===== src/rtl/riscv_hazard_unit.sv =====
// riscv_hazard_unit: hazard controller for the 3-stage core (F | D/E | M/WB).
// It handles:
//   - operand forwarding from M/WB into D/E;
//   - load-use stalls for a data memory with MEM_LAT-cycle read latency;
//   - wrong-path flushes after a taken branch or jump.
// Optional feature macro: HAZARD_PERF_CNT_EN adds saturating stall/flush
// cycle counters (stall_cnt_o, flush_cnt_o).
// state_o exposes the FSM state (RUN=0, LD_WAIT=1, FLUSH=2) for debug.
module riscv_hazard_unit #(
  parameter int REGW     = 5,
  parameter int MEM_LAT  = 1,
  parameter int BR_FLUSH = 1,
  parameter int CNTW     = 32
) (
  input  logic            clk_i,
  input  logic            rst_i,
  input  logic [REGW-1:0] rs1_d_i,
  input  logic [REGW-1:0] rs2_d_i,
  input  logic            rs1_used_i,
  input  logic            rs2_used_i,
  input  logic            valid_d_i,
  input  logic [REGW-1:0] rd_m_i,
  input  logic            reg_write_m_i,
  input  logic            load_m_i,
  input  logic            valid_m_i,
  input  logic            br_taken_i,
  output logic            forward_a_o,
  output logic            forward_b_o,
  output logic            stall_f_o,
  output logic            stall_d_o,
  output logic            stall_m_o,
  output logic            flush_d_o,
  output logic            ld_busy_o,
  output logic [1:0]      state_o
`ifdef HAZARD_PERF_CNT_EN
  ,
  output logic [CNTW-1:0] stall_cnt_o,
  output logic [CNTW-1:0] flush_cnt_o
`endif
);

  localparam logic [1:0] S_RUN     = 2'd0;
  localparam logic [1:0] S_LD_WAIT = 2'd1;
  localparam logic [1:0] S_FLUSH   = 2'd2;

  // The load itself costs one stall cycle in RUN, so LD_WAIT counts the rest.
  localparam logic       LAT_EN = (MEM_LAT > 0);
  localparam logic [2:0] LAT_M1 = 3'((MEM_LAT > 0) ? MEM_LAT - 1 : 0);
  localparam logic [1:0] BF_M1  = 2'((BR_FLUSH > 1) ? BR_FLUSH - 1 : 0);

  logic [1:0] state, state_n;
  logic [2:0] cnt, cnt_n;
  logic [1:0] fcnt, fcnt_n;

  logic m_a, m_b, luh;
  logic fwd_a, fwd_b, stall, flush, br_ok;

  // Register-match terms; x0 never matches.
  always_comb begin
    m_a = valid_m_i && reg_write_m_i && (rd_m_i != '0) && rs1_used_i
          && valid_d_i && (rd_m_i == rs1_d_i);
    m_b = valid_m_i && reg_write_m_i && (rd_m_i != '0) && rs2_used_i
          && valid_d_i && (rd_m_i == rs2_d_i);
    luh = LAT_EN && load_m_i && (m_a || m_b);
  end

  // Next-state and Mealy control decode; stall always wins over flush.
  always_comb begin
    state_n = state;
    cnt_n   = cnt;
    fcnt_n  = fcnt;
    fwd_a   = 1'b0;
    fwd_b   = 1'b0;
    stall   = 1'b0;
    flush   = 1'b0;
    br_ok   = 1'b0;
    case (state)
      S_LD_WAIT: begin
        if (cnt != 3'd0) begin
          stall = 1'b1;
          cnt_n = cnt - 3'd1;
        end else begin
          // Load data is now on data_wb.
          fwd_a   = m_a;
          fwd_b   = m_b;
          state_n = S_RUN;
          br_ok   = 1'b1;
        end
      end
      default: begin
        // RUN and FLUSH both keep checking hazards.
        if (luh) begin
          stall   = 1'b1;
          state_n = S_LD_WAIT;
          cnt_n   = LAT_M1;
          fcnt_n  = 2'd0;
        end else begin
          fwd_a = m_a;
          fwd_b = m_b;
          br_ok = 1'b1;
          if (state == S_FLUSH) begin
            flush  = 1'b1;
            fcnt_n = fcnt - 2'd1;
            if (fcnt <= 2'd1) state_n = S_RUN;
          end
        end
      end
    endcase
    // A branch is only trusted when its operands are not being stalled.
    if (br_ok && br_taken_i) begin
      flush = 1'b1;
      if (BR_FLUSH > 1) begin
        state_n = S_FLUSH;
        fcnt_n  = BF_M1;
      end else begin
        state_n = S_RUN;
        fcnt_n  = 2'd0;
      end
    end
  end

  // FSM and counters; reset aborts any wait or flush in progress.
  always_ff @(posedge clk_i or posedge rst_i) begin
    if (rst_i) begin
      state <= S_RUN;
      cnt   <= 3'd0;
      fcnt  <= 2'd0;
    end else begin
      state <= state_n;
      cnt   <= cnt_n;
      fcnt  <= fcnt_n;
    end
  end

  // Outputs are forced low while reset is held.
  always_comb begin
    forward_a_o = fwd_a && !rst_i;
    forward_b_o = fwd_b && !rst_i;
    stall_f_o   = stall && !rst_i;
    stall_d_o   = stall && !rst_i;
    stall_m_o   = stall && !rst_i;
    flush_d_o   = flush && !rst_i;
    ld_busy_o   = (state == S_LD_WAIT) && !rst_i;
    state_o     = state;
  end

`ifdef HAZARD_PERF_CNT_EN
  // Saturating hazard cycle counters.
  always_ff @(posedge clk_i or posedge rst_i) begin
    if (rst_i) begin
      stall_cnt_o <= '0;
      flush_cnt_o <= '0;
    end else begin
      if (stall_f_o && (stall_cnt_o != '1)) stall_cnt_o <= stall_cnt_o + 1'b1;
      if (flush_d_o && (flush_cnt_o != '1)) flush_cnt_o <= flush_cnt_o + 1'b1;
    end
  end
`endif

endmodule


===== config.mk =====
export PLATFORM = ihp-sg13g2
export DESIGN_NAME = riscv_hazard_unit
export DESIGN_NICKNAME = d
export VERILOG_FILES = /design/src/rtl/riscv_hazard_unit.sv
export SDC_FILE = /design/constraint.sdc
export NUM_CORES = 1
export LEC_CHECK = 0
export BUFFER_PORTS_ARGS = -buffer_cell sg13g2_buf_2
export CAP_MARGIN = 10
export CORE_AREA = 20 20 83 86
export DETAILED_ROUTE_END_ITERATION = 6
export DIE_AREA = 0 0 103 106
export PLACE_DENSITY_LB_ADDON = 0.1
export SLEW_MARGIN = 20
export SYNTH_ARGS = -nofsm -noshare
export SYNTH_HDL_FRONTEND = slang
export SYNTH_SLANG_ARGS = --single-unit

===== constraint.sdc =====
create_clock -name clk_i -period 1.7 [get_ports clk_i]
set_clock_uncertainty 0.1 [all_clocks]
set_input_delay 0.17 -clock clk_i [delete_from_list [all_inputs] [get_ports clk_i]]
set_output_delay 0.17 -clock clk_i [all_outputs]
set_load 0.05 [all_outputs]

# == Word-level counts from Yosys, hierarchy flattened ==
# Cells that the tools add are included.
# word_totals
ff_bits,7
in_bits,24
wordCells,68
# classes
addsub,2
n_lt_le_gt_ge,1
eq_ne,7
mux,29
n_reduce_logical,26
# ops
operator,count
2-to-1 mux 2 bit,10
2-to-1 mux 1 bit,16
logical AND 1 bit,15
equality test 5 bit,2
2-to-1 mux 3 bit,3
nonzero test 4 bit,2
nonzero test 3 bit,2
nonzero test 5 bit,1
"inequality test 2 bit, second input constant",2
AND reduction 2 bit,2
"inequality test 3 bit, second input constant",1
AND reduction 3 bit,1
"subtractor 3 x 1 -> 3 bit, second input constant",1
"equality test 2 x 1 -> 1 bit, second input constant",1
"equality test 2 bit, second input constant",1
"<= comparator 2 x 1 -> 1 bit, second input constant",1
nonzero test 2 bit,1
"subtractor 2 x 1 -> 2 bit, second input constant",1
logical NOT 1 bit,1
logical OR 1 bit,1

# == Depth between registers and ports, before layout ==
# Gate-level depths: netlist of the first run.
# depth
word_depth,12
mapped_depth,6
depth_no_buf,5

# == Worst setup path after synthesis of the first run ==
# OpenSTA, ideal clock, no wires.
# synth_timing
kind,register -> output
start,"reg state[0], in the netlist state_o[0]"
end,out stall_f_o
t_arrival_ns,1.457
required_time_ns,1.430
path_slack_ns,-0.027
path_stages_with_launch,5
cell_sequence,dfrbpq_1 -> buf_8 -> nor2b_1 -> a21o_1 -> buf_1
# synth_between
elab_chain_len,3
# synth_lines
element,line_no,source
"start, declared",51,"logic [1:0] state, state_n;"
"start signal, assigned",129,state <= state_n;
equality test 2 x 1 -> 1 bit,77,case (state)
2-to-1 mux 1 bit,77,
logical AND 1 bit,--,
"end, declared",29,"output logic stall_f_o,"
# No other way between the ends.

# == Worst setup path in the final report of the first run ==
# layout_timing
start,reg cnt[1]
end,out forward_b_o
# layout_between
elab_chain_len,4
# layout_lines
element,line_no,source
"start, declared",52,"logic [2:0] cnt, cnt_n;"
"start signal, assigned",130,cnt <= cnt_n;
nonzero test 3 bit,79,if (cnt != 3'd0) begin
2-to-1 mux 1 bit,79,
2-to-1 mux 1 bit,77,
logical AND 1 bit,138,forward_b_o = fwd_b && !rst_i;
"end, declared",28,"output logic forward_b_o,"
# No other way between the ends.

==> results of run 1 <==
[power breakdown]
group / total (mW) / switching, mW / internal (mW)
clock network: 0.0595 / 0.0249 / 0.0344
logic: 0.187 / 0.110 / 0.0769
registers: 0.191 / 0.0196 / 0.172
total: 0.437 / 0.154 / 0.283
[through the flow]
step	setup slack, ps	instance area, um^2	utilization, %	cells
floorplan	154	777	-	58
global placement	392	1020	27.0	86
detailed placement	367	1020	27.0	86
CTS	278	1050	27.7	89
global route	164	1050	27.7	89
finish	308	1050	27.7	89
[final cells by class]
type,instances,share of cell area (%)
flip-flops and latches,4,18.7
clock buffers,3,2.60
multi-input cells,46,48.9
inverters,3,1.56
tie cells,1,0.693
repair buffers,32,27.6
[worst paths after layout]
path / end / slack (ps) / depth (start not counted)
worst max-delay path: forward_b_o / 310 / 6
worst min-delay path: state_o[0] / 140 / 3
worst max register to register: cnt[0] / 760 / 5
worst min register to register: cnt[2] / 190 / 2
max in group asynchronous: cnt[1] / 1220 / 2
min in group asynchronous: state_o[0] / 260 / 2
[cells by family after synthesis]
kind of cell | count (synthesis) | synth area share (%)
xor+xnor | 10 | 18.8
flops | 4 | 25.4
simple gates | 29 | 38.0
buf+inv | 7 | 7.98
other cells | 1 | 0.939
compound gates | 7 | 8.92
[sequential cells by signal (all words and copies together) (netlist names)]
signal   cells
state_o      1
cnt          3
[routing by layer]
metal	track usage, %	part of all wire, %	up-vias
Metal3	4.44	41	0
Metal5	0	0	-
Metal2	7.31	59	181
Metal4	0	0	0
Metal1	-	-	256
[critical path: cells and delay by family, from the launching register on]
family	cells	cell delay (ps)
AO/OA/AOI/OAI	1	80
AND/OR/NAND/NOR	4	550
buffers and inverters	1	150
flip-flops	1	190
[placed cells by master (no fill, tap or decap), drive strengths merged]
cell type,n
buf,35
xor2,8
nor2,6
nand2,5
dfrbpq,4
inv,3
nand3,3
o21ai,3
and3,3
nor4,3
xnor2,2
and2,2
nand3b,2
a21oi,2
nor2b,2
a22oi,1
nand2b,1
nor3,1
nand4,1
a21o,1
tielo,1
==> reports/qor.txt, run 1 <==
Synth area leaders: dfrbpq_1 25%, xor2_1 15%, nor4_2 5.6%, and3_1 4.9%, nand2_1 4.7%
Part of the cycle the worst path needs: 81.9%
Most used cell along the critical path: and3_1
Clk slew on worst S/H paths: 30 ps
Total power: 437 uW
Worst slew margin: 91.6%
Die Area: 10,900 um^2
Die X-Extent: 103 um
Cells after Synth: 58
Crit path max fanout: 6
Iter 0 DRT Violations: 17
Remaining DRCs: 0
Top Ports: 33
Via-to-Cell Ratio: 4.91
Fraction of layout cells with a size suffix above 1: 42.7%
Most frequent cell after synthesis: xor2_1
Post-DP HPWL: 1840 um
Yosys reg bits: 4
Max Fclk: 718 MHz
Wl on Metal2: 1270 um
Largest net degree at the start of global routing: 8
CTS Buf Count: 3
Core area: 3770 um^2
Skew-Pair Late Insertion Delay: 140 ps
Tap Count: 0
CP Launch Type: flip-flop
Vias: 437
GPL Wtd Cong: 0.561
Diode count: 0
Fillers: 277
Worst Setup SP: cnt[1]
Mapped Nets: 82
Synthesized area per cell: 13.3 um^2
Tmin final: 1390 ps
Hold Path Class: in2reg
RSZ-0062 raised after global routing: no
Worst setup EP type: output pin
CP required: 1430 ps
Antenna Nets Post-Route: 0
Max-Cap Viols: 0
Max-fanout violation count: 0
Routed wl Metal3: 864 um
Clock Path Buffers: 2
Die H: 106 um
GRT Util Overall: 2.83%
Placement Rows: 16
R2r startpoint: cnt[1]
Worst Tran Pin Value: 212 ps
Final WL: 2130 um
Netlist cell types: 24
# setup viols final: 0
Metal4 routed WL: 0 um
Critical Path Slowest Stage Cell: nand3b_1
Clock sink count: 4
Hold Fails Final Rpt: 0
Synth cell count leaders: 8 x xor2_1, 5 x nand2_1, 5 x nor2_1
Initial antenna violation count: 0
Router iterations before antenna repair: 2
GRT overflow: 0
Outcome: finished, final reports clean
Register area share after synthesis: 25.4%
Hold Crit Start: load_m_i
# hold bufs at CTS: 0
Max-slew violations: 0
PostCTS Resize Cnt: 0
Arr. time, crit path: 1120 ps
Port Buffers: 31
Vias in the first global route: 532
Synthesized cell area: 773 um^2
Synth area leader: dfrbpq_1
Area Growth Syn to Fin: 35.4%
Max incr delay on CP: 210 ps
Average wire per standard cell: 23.9 um
Pwr Density: 418 nW/um^2
Max VDD drop: 0.00555 V
Postcts setup bufs: 0
Seq. cell area: 196 um^2
Multi-input gate area: 512 um^2
CTS tree: done
Yosys warns: 1
Setup CP Type: reg2out
Setup TNS Final: 0 ps
Nets: 115
Top_reg_cell synth: dfrbpq_1
Hold Slack: 144 ps
Worst path cell trace: nor2_2 -> nand3b_1 -> o21ai_1 -> and3_1 -> and3_1 -> buf_2
H-tree levels: 1
First-pass GRT wire length: 3230 um
Share of Yosys cell area claimed by the top area cell type: 25.4%
Leak Pwr: 172 nW
Initial Util: 20.5%
Clock root buffer master: buf_2
Power figures use the tool's default switching activity.
==> run 2: changes to the inputs <==
==> constraint.sdc (replaced) <==
create_clock -name clk_i -period 1.2 [get_ports clk_i]
set_clock_uncertainty 0.1 [all_clocks]
set_input_delay 0.12 -clock clk_i [delete_from_list [all_inputs] [get_ports clk_i]]
set_output_delay 0.12 -clock clk_i [all_outputs]
set_load 0.05 [all_outputs]
==> reports/qor.txt, run 2 (synthesis gave the netlist of run 1 again) <==
Outcome: finished, violations left
Failing checks: negative setup slack
Tap Count: 0
Vias in the first global route: 508
Placed Area: 1050 um^2
Hold Fails Final Rpt: 0
Die X-Extent: 103 um
Most frequent cells in the layout: 29 x buf_2, 12 x buf_1, 8 x xor2_1
Vias: 482
Pwr Density: 592 nW/um^2
Fraction of layout cells with a size suffix above 1: 45.5%
Max incr delay on CP: 190 ps
Delay-heaviest family, CP: simple AND/OR/NAND/NOR gates
Leak Pwr: 162 nW
CP required: 980 ps
Die Area: 10,900 um^2
CTS Buf Count: 3
Fin worst setup slack: -38.0 ps
First-pass GRT wire length: 3480 um
Clock Path Buffers: 2
Post-DP HPWL: 1920 um
# setup viols final: 6
Max-slew violations: 0
Area Growth Syn to Fin: 60.1%
Placed insts: 88
Worst setup EP type: output pin
GRT overflow: 0
Max Fclk: 808 MHz
Average wire per standard cell: 23.4 um
Initial antenna violation count: 0
Clk slew on worst S/H paths: 40 ps
Clock root buffer master: buf_2
H-tree levels: 1
Worst slew margin: 92.4%
CTS tree: done
GRT Util Overall: 3.13%
Diode count: 0
Router iterations before antenna repair: 4
Part of the cycle the worst path needs: 103%
Setup CP Type: reg2out
Worst Tran Pin Value: 189 ps
Leading cell type in the layout, fill and taps excluded: buf_2
Antenna Nets Post-Route: 0
Hold Path Class: in2reg
Clock sink count: 4
Nets: 126
Fin area: 1240 um^2
Fin util: 32.8%
Tmin final: 1240 ps
Final WL: 2360 um
# hold bufs at CTS: 0
Iter 0 DRT Violations: 12
Critical Path Slowest Stage Cell: dfrbpq_2
Initial Util: 20.5%
GPL Wtd Cong: 0.537
Non-filler cells, final: 101
Max-fanout violation count: 0
Largest net degree at the start of global routing: 8
Max VDD drop: 0.00146 V
Reg with most FFs: cnt
Skew-Pair Late Insertion Delay: 140 ps
RSZ-0062 raised after global routing: yes
Placement Rows: 16
Max FFs per register: 3
Remaining DRCs: 0
Max-Cap Viols: 0
Die H: 106 um
Worst path cell trace: nor2_2 -> nand3b_1 -> buf_2 -> nand4_1 -> nor2_1 -> a21o_2 -> buf_8
Arr. time, crit path: 1020 ps
Port Buffers: 31
Via-to-Cell Ratio: 4.77
CP Launch Type: flip-flop
Core area: 3770 um^2
Crit path max fanout: 5
Crit path buf inv count: 2
Top Ports: 33
-- run 2: cell count changes in the layout (fill, tap and decap cells not counted), sizes merged --
cell / delta
buf: +12
-- run 2: final cells by class --
type,instances,area (um^2)
inverter,3,16.3
sequential,4,201
timing repair buffer,43,457
clock buffer,4,34.5
tie,1,7.26
multi-input combinational,46,521
fill,280,2540
-- run 2: timing repair --
item | in CTS | in global routing
gates resized for setup | 15 | 0
setup buffers | 7 | 2
setup endpoints to repair | 6 | 6
pin swaps | 7 | 5
-- run 2: path summary, 6_finish.rpt --
| kind | start | to | slack, ps | cells after the start |
|---|---|---|---|---|
| min in group asynchronous | rst_i | state_o[0] | 200 | 2 |
| max in group asynchronous | rst_i | cnt[1] | 680 | 3 |
| hold reg to reg | cnt[2] | cnt[2] | 180 | 2 |
| setup reg to reg | cnt[1] | cnt[0] | 180 | 8 |
| setup / recovery | cnt[1] | stall_d_o | -40 | 7 |
| hold / removal | load_m_i | cnt[0] | 170 | 4 |
-- run 2: tightest hold or removal path, stage by stage --
cell and delay, ps:
buf_2 70, nand3b_1 40, nor2_1 60, nor2b_1 50
-- run 2: stage by stage --
step / hold slack, ps / setup TNS (ps) / power (mW) / worst slack (ps)
after floorplan: 157 / -54.5 / 0.508 / -27.2
final: 167 / -145 / 0.732 / -38.0
after global placement: 173 / -4.55 / 0.552 / -1.66
after detailed placement: 175 / -15.9 / 0.553 / -15.9
after CTS: 171 / -185 / 0.723 / -54.9
after global routing: 178 / -731 / 0.776 / -134
-- run 2: per-layer routing --
layer	global-route usage (%)	part of all wire, %	wire length (um)
Metal3	4.64	42	981
Metal2	8.46	58	1370
Metal4	0	0.55	13
Metal5	0	0	0
-- run 2: power by group --
group          total [mW]  internal, mW  switching [mW]
clock network      0.0956        0.0581          0.0373
registers           0.274         0.252          0.0228
logic               0.362         0.171           0.191
total               0.732         0.481           0.251
==> run 3: changes to the inputs <==
--- a/config.mk
+++ b/config.mk
@@ -10,6 +10,7 @@
 export CORE_AREA = 20 20 83 86
 export DETAILED_ROUTE_END_ITERATION = 6
 export DIE_AREA = 0 0 103 106
+export MAX_ROUTING_LAYER = Metal4
 export PLACE_DENSITY_LB_ADDON = 0.1
 export SLEW_MARGIN = 20
 export SYNTH_ARGS = -nofsm -noshare
==> constraint.sdc (replaced) <==
create_clock -name clk_i -period 1.2 [get_ports clk_i]
set_clock_uncertainty 0.1 [all_clocks]
set_input_delay 0.3 -clock clk_i [delete_from_list [all_inputs] [get_ports clk_i]]
set_output_delay 0.3 -clock clk_i [all_outputs]
set_load 0.05 [all_outputs]
==> reports/qor.txt, run 3 (synthesis gave the netlist of run 1 again) <==
Die X-Extent: 103 um
Core area: 3770 um^2
First-pass GRT wire length: 3550 um
Antenna Nets Post-Route: 0
Iter 0 DRT Violations: 21
Failing checks: negative setup slack
Min-Delay Path Depth: 3
Skew-Pair Late Insertion Delay: 140 ps
Clock sink count: 4
RSZ-0062 raised after global routing: yes
H-tree levels: 1
Max-fanout violation count: 0
Tmin final: 1510 ps
Max VDD drop: 0.00343 V
CP Launch Type: input pin
Arr. time, crit path: 1110 ps
Leak Pwr: 153 nW
Fin util: 40.4%
Area Growth Syn to Fin: 97.4%
Clock root buffer master: buf_2
Post-DP HPWL: 1990 um
GRT Util Overall: 4.34%
Clk slew on worst S/H paths: 30 ps
Largest net degree at the start of global routing: 7
Remaining DRCs: 0
Port Buffers: 31
CP required: 800 ps
Worst slew margin: 94.1%
Leading cell type in the layout, fill and taps excluded: buf_2
Final WL: 2380 um
Metal4 routed WL: 8 um
Nets: 134
Initial Util: 20.5%
Max-Cap Viols: 0
Top Ports: 33
Setup TNS Final: -1590 ps
Wl on Metal2: 1330 um
Max Fclk: 664 MHz
Fin area: 1530 um^2
Vias: 506
Router iterations before antenna repair: 3
Clock Path Buffers: 2
Hold Fails Final Rpt: 0
Setup CP Type: in2out
Outcome: finished, violations left
Die H: 106 um
CTS tree: done
Fraction of layout cells with a size suffix above 1: 45.0%
Fillers: 256
Setup slack, reg-to-reg: 260 ps
GPL Wtd Cong: 0.708
Placed insts: 103
Crit path max fanout: 3
Routed wl Metal3: 1050 um
Placed Area: 1170 um^2
Critical Path Slowest Stage Cell: nor4_2
Reg2reg path depth: 7
Diode count: 0
Max FFs per register: 3
Hold Path Class: reg2reg
Most frequent cells in the layout: 23 x buf_2, 17 x buf_1, 10 x buf_8
CTS Buf Count: 3
Initial antenna violation count: 0
Reg with most FFs: cnt
Worst Tran Pin Value: 148 ps
Average wire per standard cell: 21.9 um
Fin worst setup slack: -306 ps
Place WS: -375 ps
Via-to-Cell Ratio: 4.64
Non-filler cells, final: 109
Part of the cycle the worst path needs: 126%
GRT overflow: 0
Placement Rows: 16
Tap Count: 0
Worst setup EP type: output pin
Max incr delay on CP: 170 ps
Worst path cell trace: buf_16 -> xor2_1 -> nor4_2 -> a22oi_1 -> o21ai_1 -> nor3_2 -> buf_8
# setup viols final: 6
Die Area: 10,900 um^2
Pwr Density: 508 nW/um^2
Max-slew violations: 0
Total power: 775 uW
Hold Slack: 241 ps
Vias in the first global route: 573
-- run 3: cell count changes in the layout (fill, tap and decap cells not counted), moves of 2 or more --
cell      delta
buf_2        -6
buf_16       +4
buf_1        +5
dfrbpq_2     -2
buf_8        +4
dfrbpq_1     +2
-- run 3: power breakdown --
part           switching [mW]  internal, mW
Combinational           0.197         0.228
Sequential             0.0132         0.245
Clock                  0.0340        0.0581
Total                   0.244         0.531
-- run 3: what timing repair did --
item                       CTS  global route
setup endpoints to repair    7             9
pin swaps                   14             9
resized for setup           21            10
setup buffers                1             1
hold buffers                 0             0
-- run 3: critical path: cells and delay by family --
kind | cells | cell delay, ps
compound gates | 2 | 290
xor+xnor | 1 | 110
buf+inv | 2 | 150
simple gates | 2 | 250
-- run 3: metal layers --
| layer | part of all wire [%] | vias up | GRT usage [%] |
|---|---|---|---|
| Metal1 | - | 297 | - |
| Metal2 | 56 | 205 | 7.95 |
| Metal3 | 44 | 4 | 4.87 |
| Metal4 | 0.34 | 0 | 0 |
| Metal5 | 0 | - | - |
-- run 3: path summary, 6_finish.rpt --
kind                            start   endpoint
min reg2reg                    cnt[2]     cnt[2]
max                        rs1_d_i[3]  flush_d_o
max in group asynchronous       rst_i     cnt[2]
min in group asynchronous       rst_i     cnt[1]
min                            cnt[2]     cnt[2]
max reg2reg                    cnt[1]     cnt[0]
-- run 3: area by class of cell --
class	instances	area, um^2	area share [%]
multi-input combinational	46	541	35.4
tie	1	7.26	0.476
timing repair buffer	51	729	47.8
sequential	4	198	13.0
inverter	3	16.3	1.07
clock buffer	4	34.5	2.26
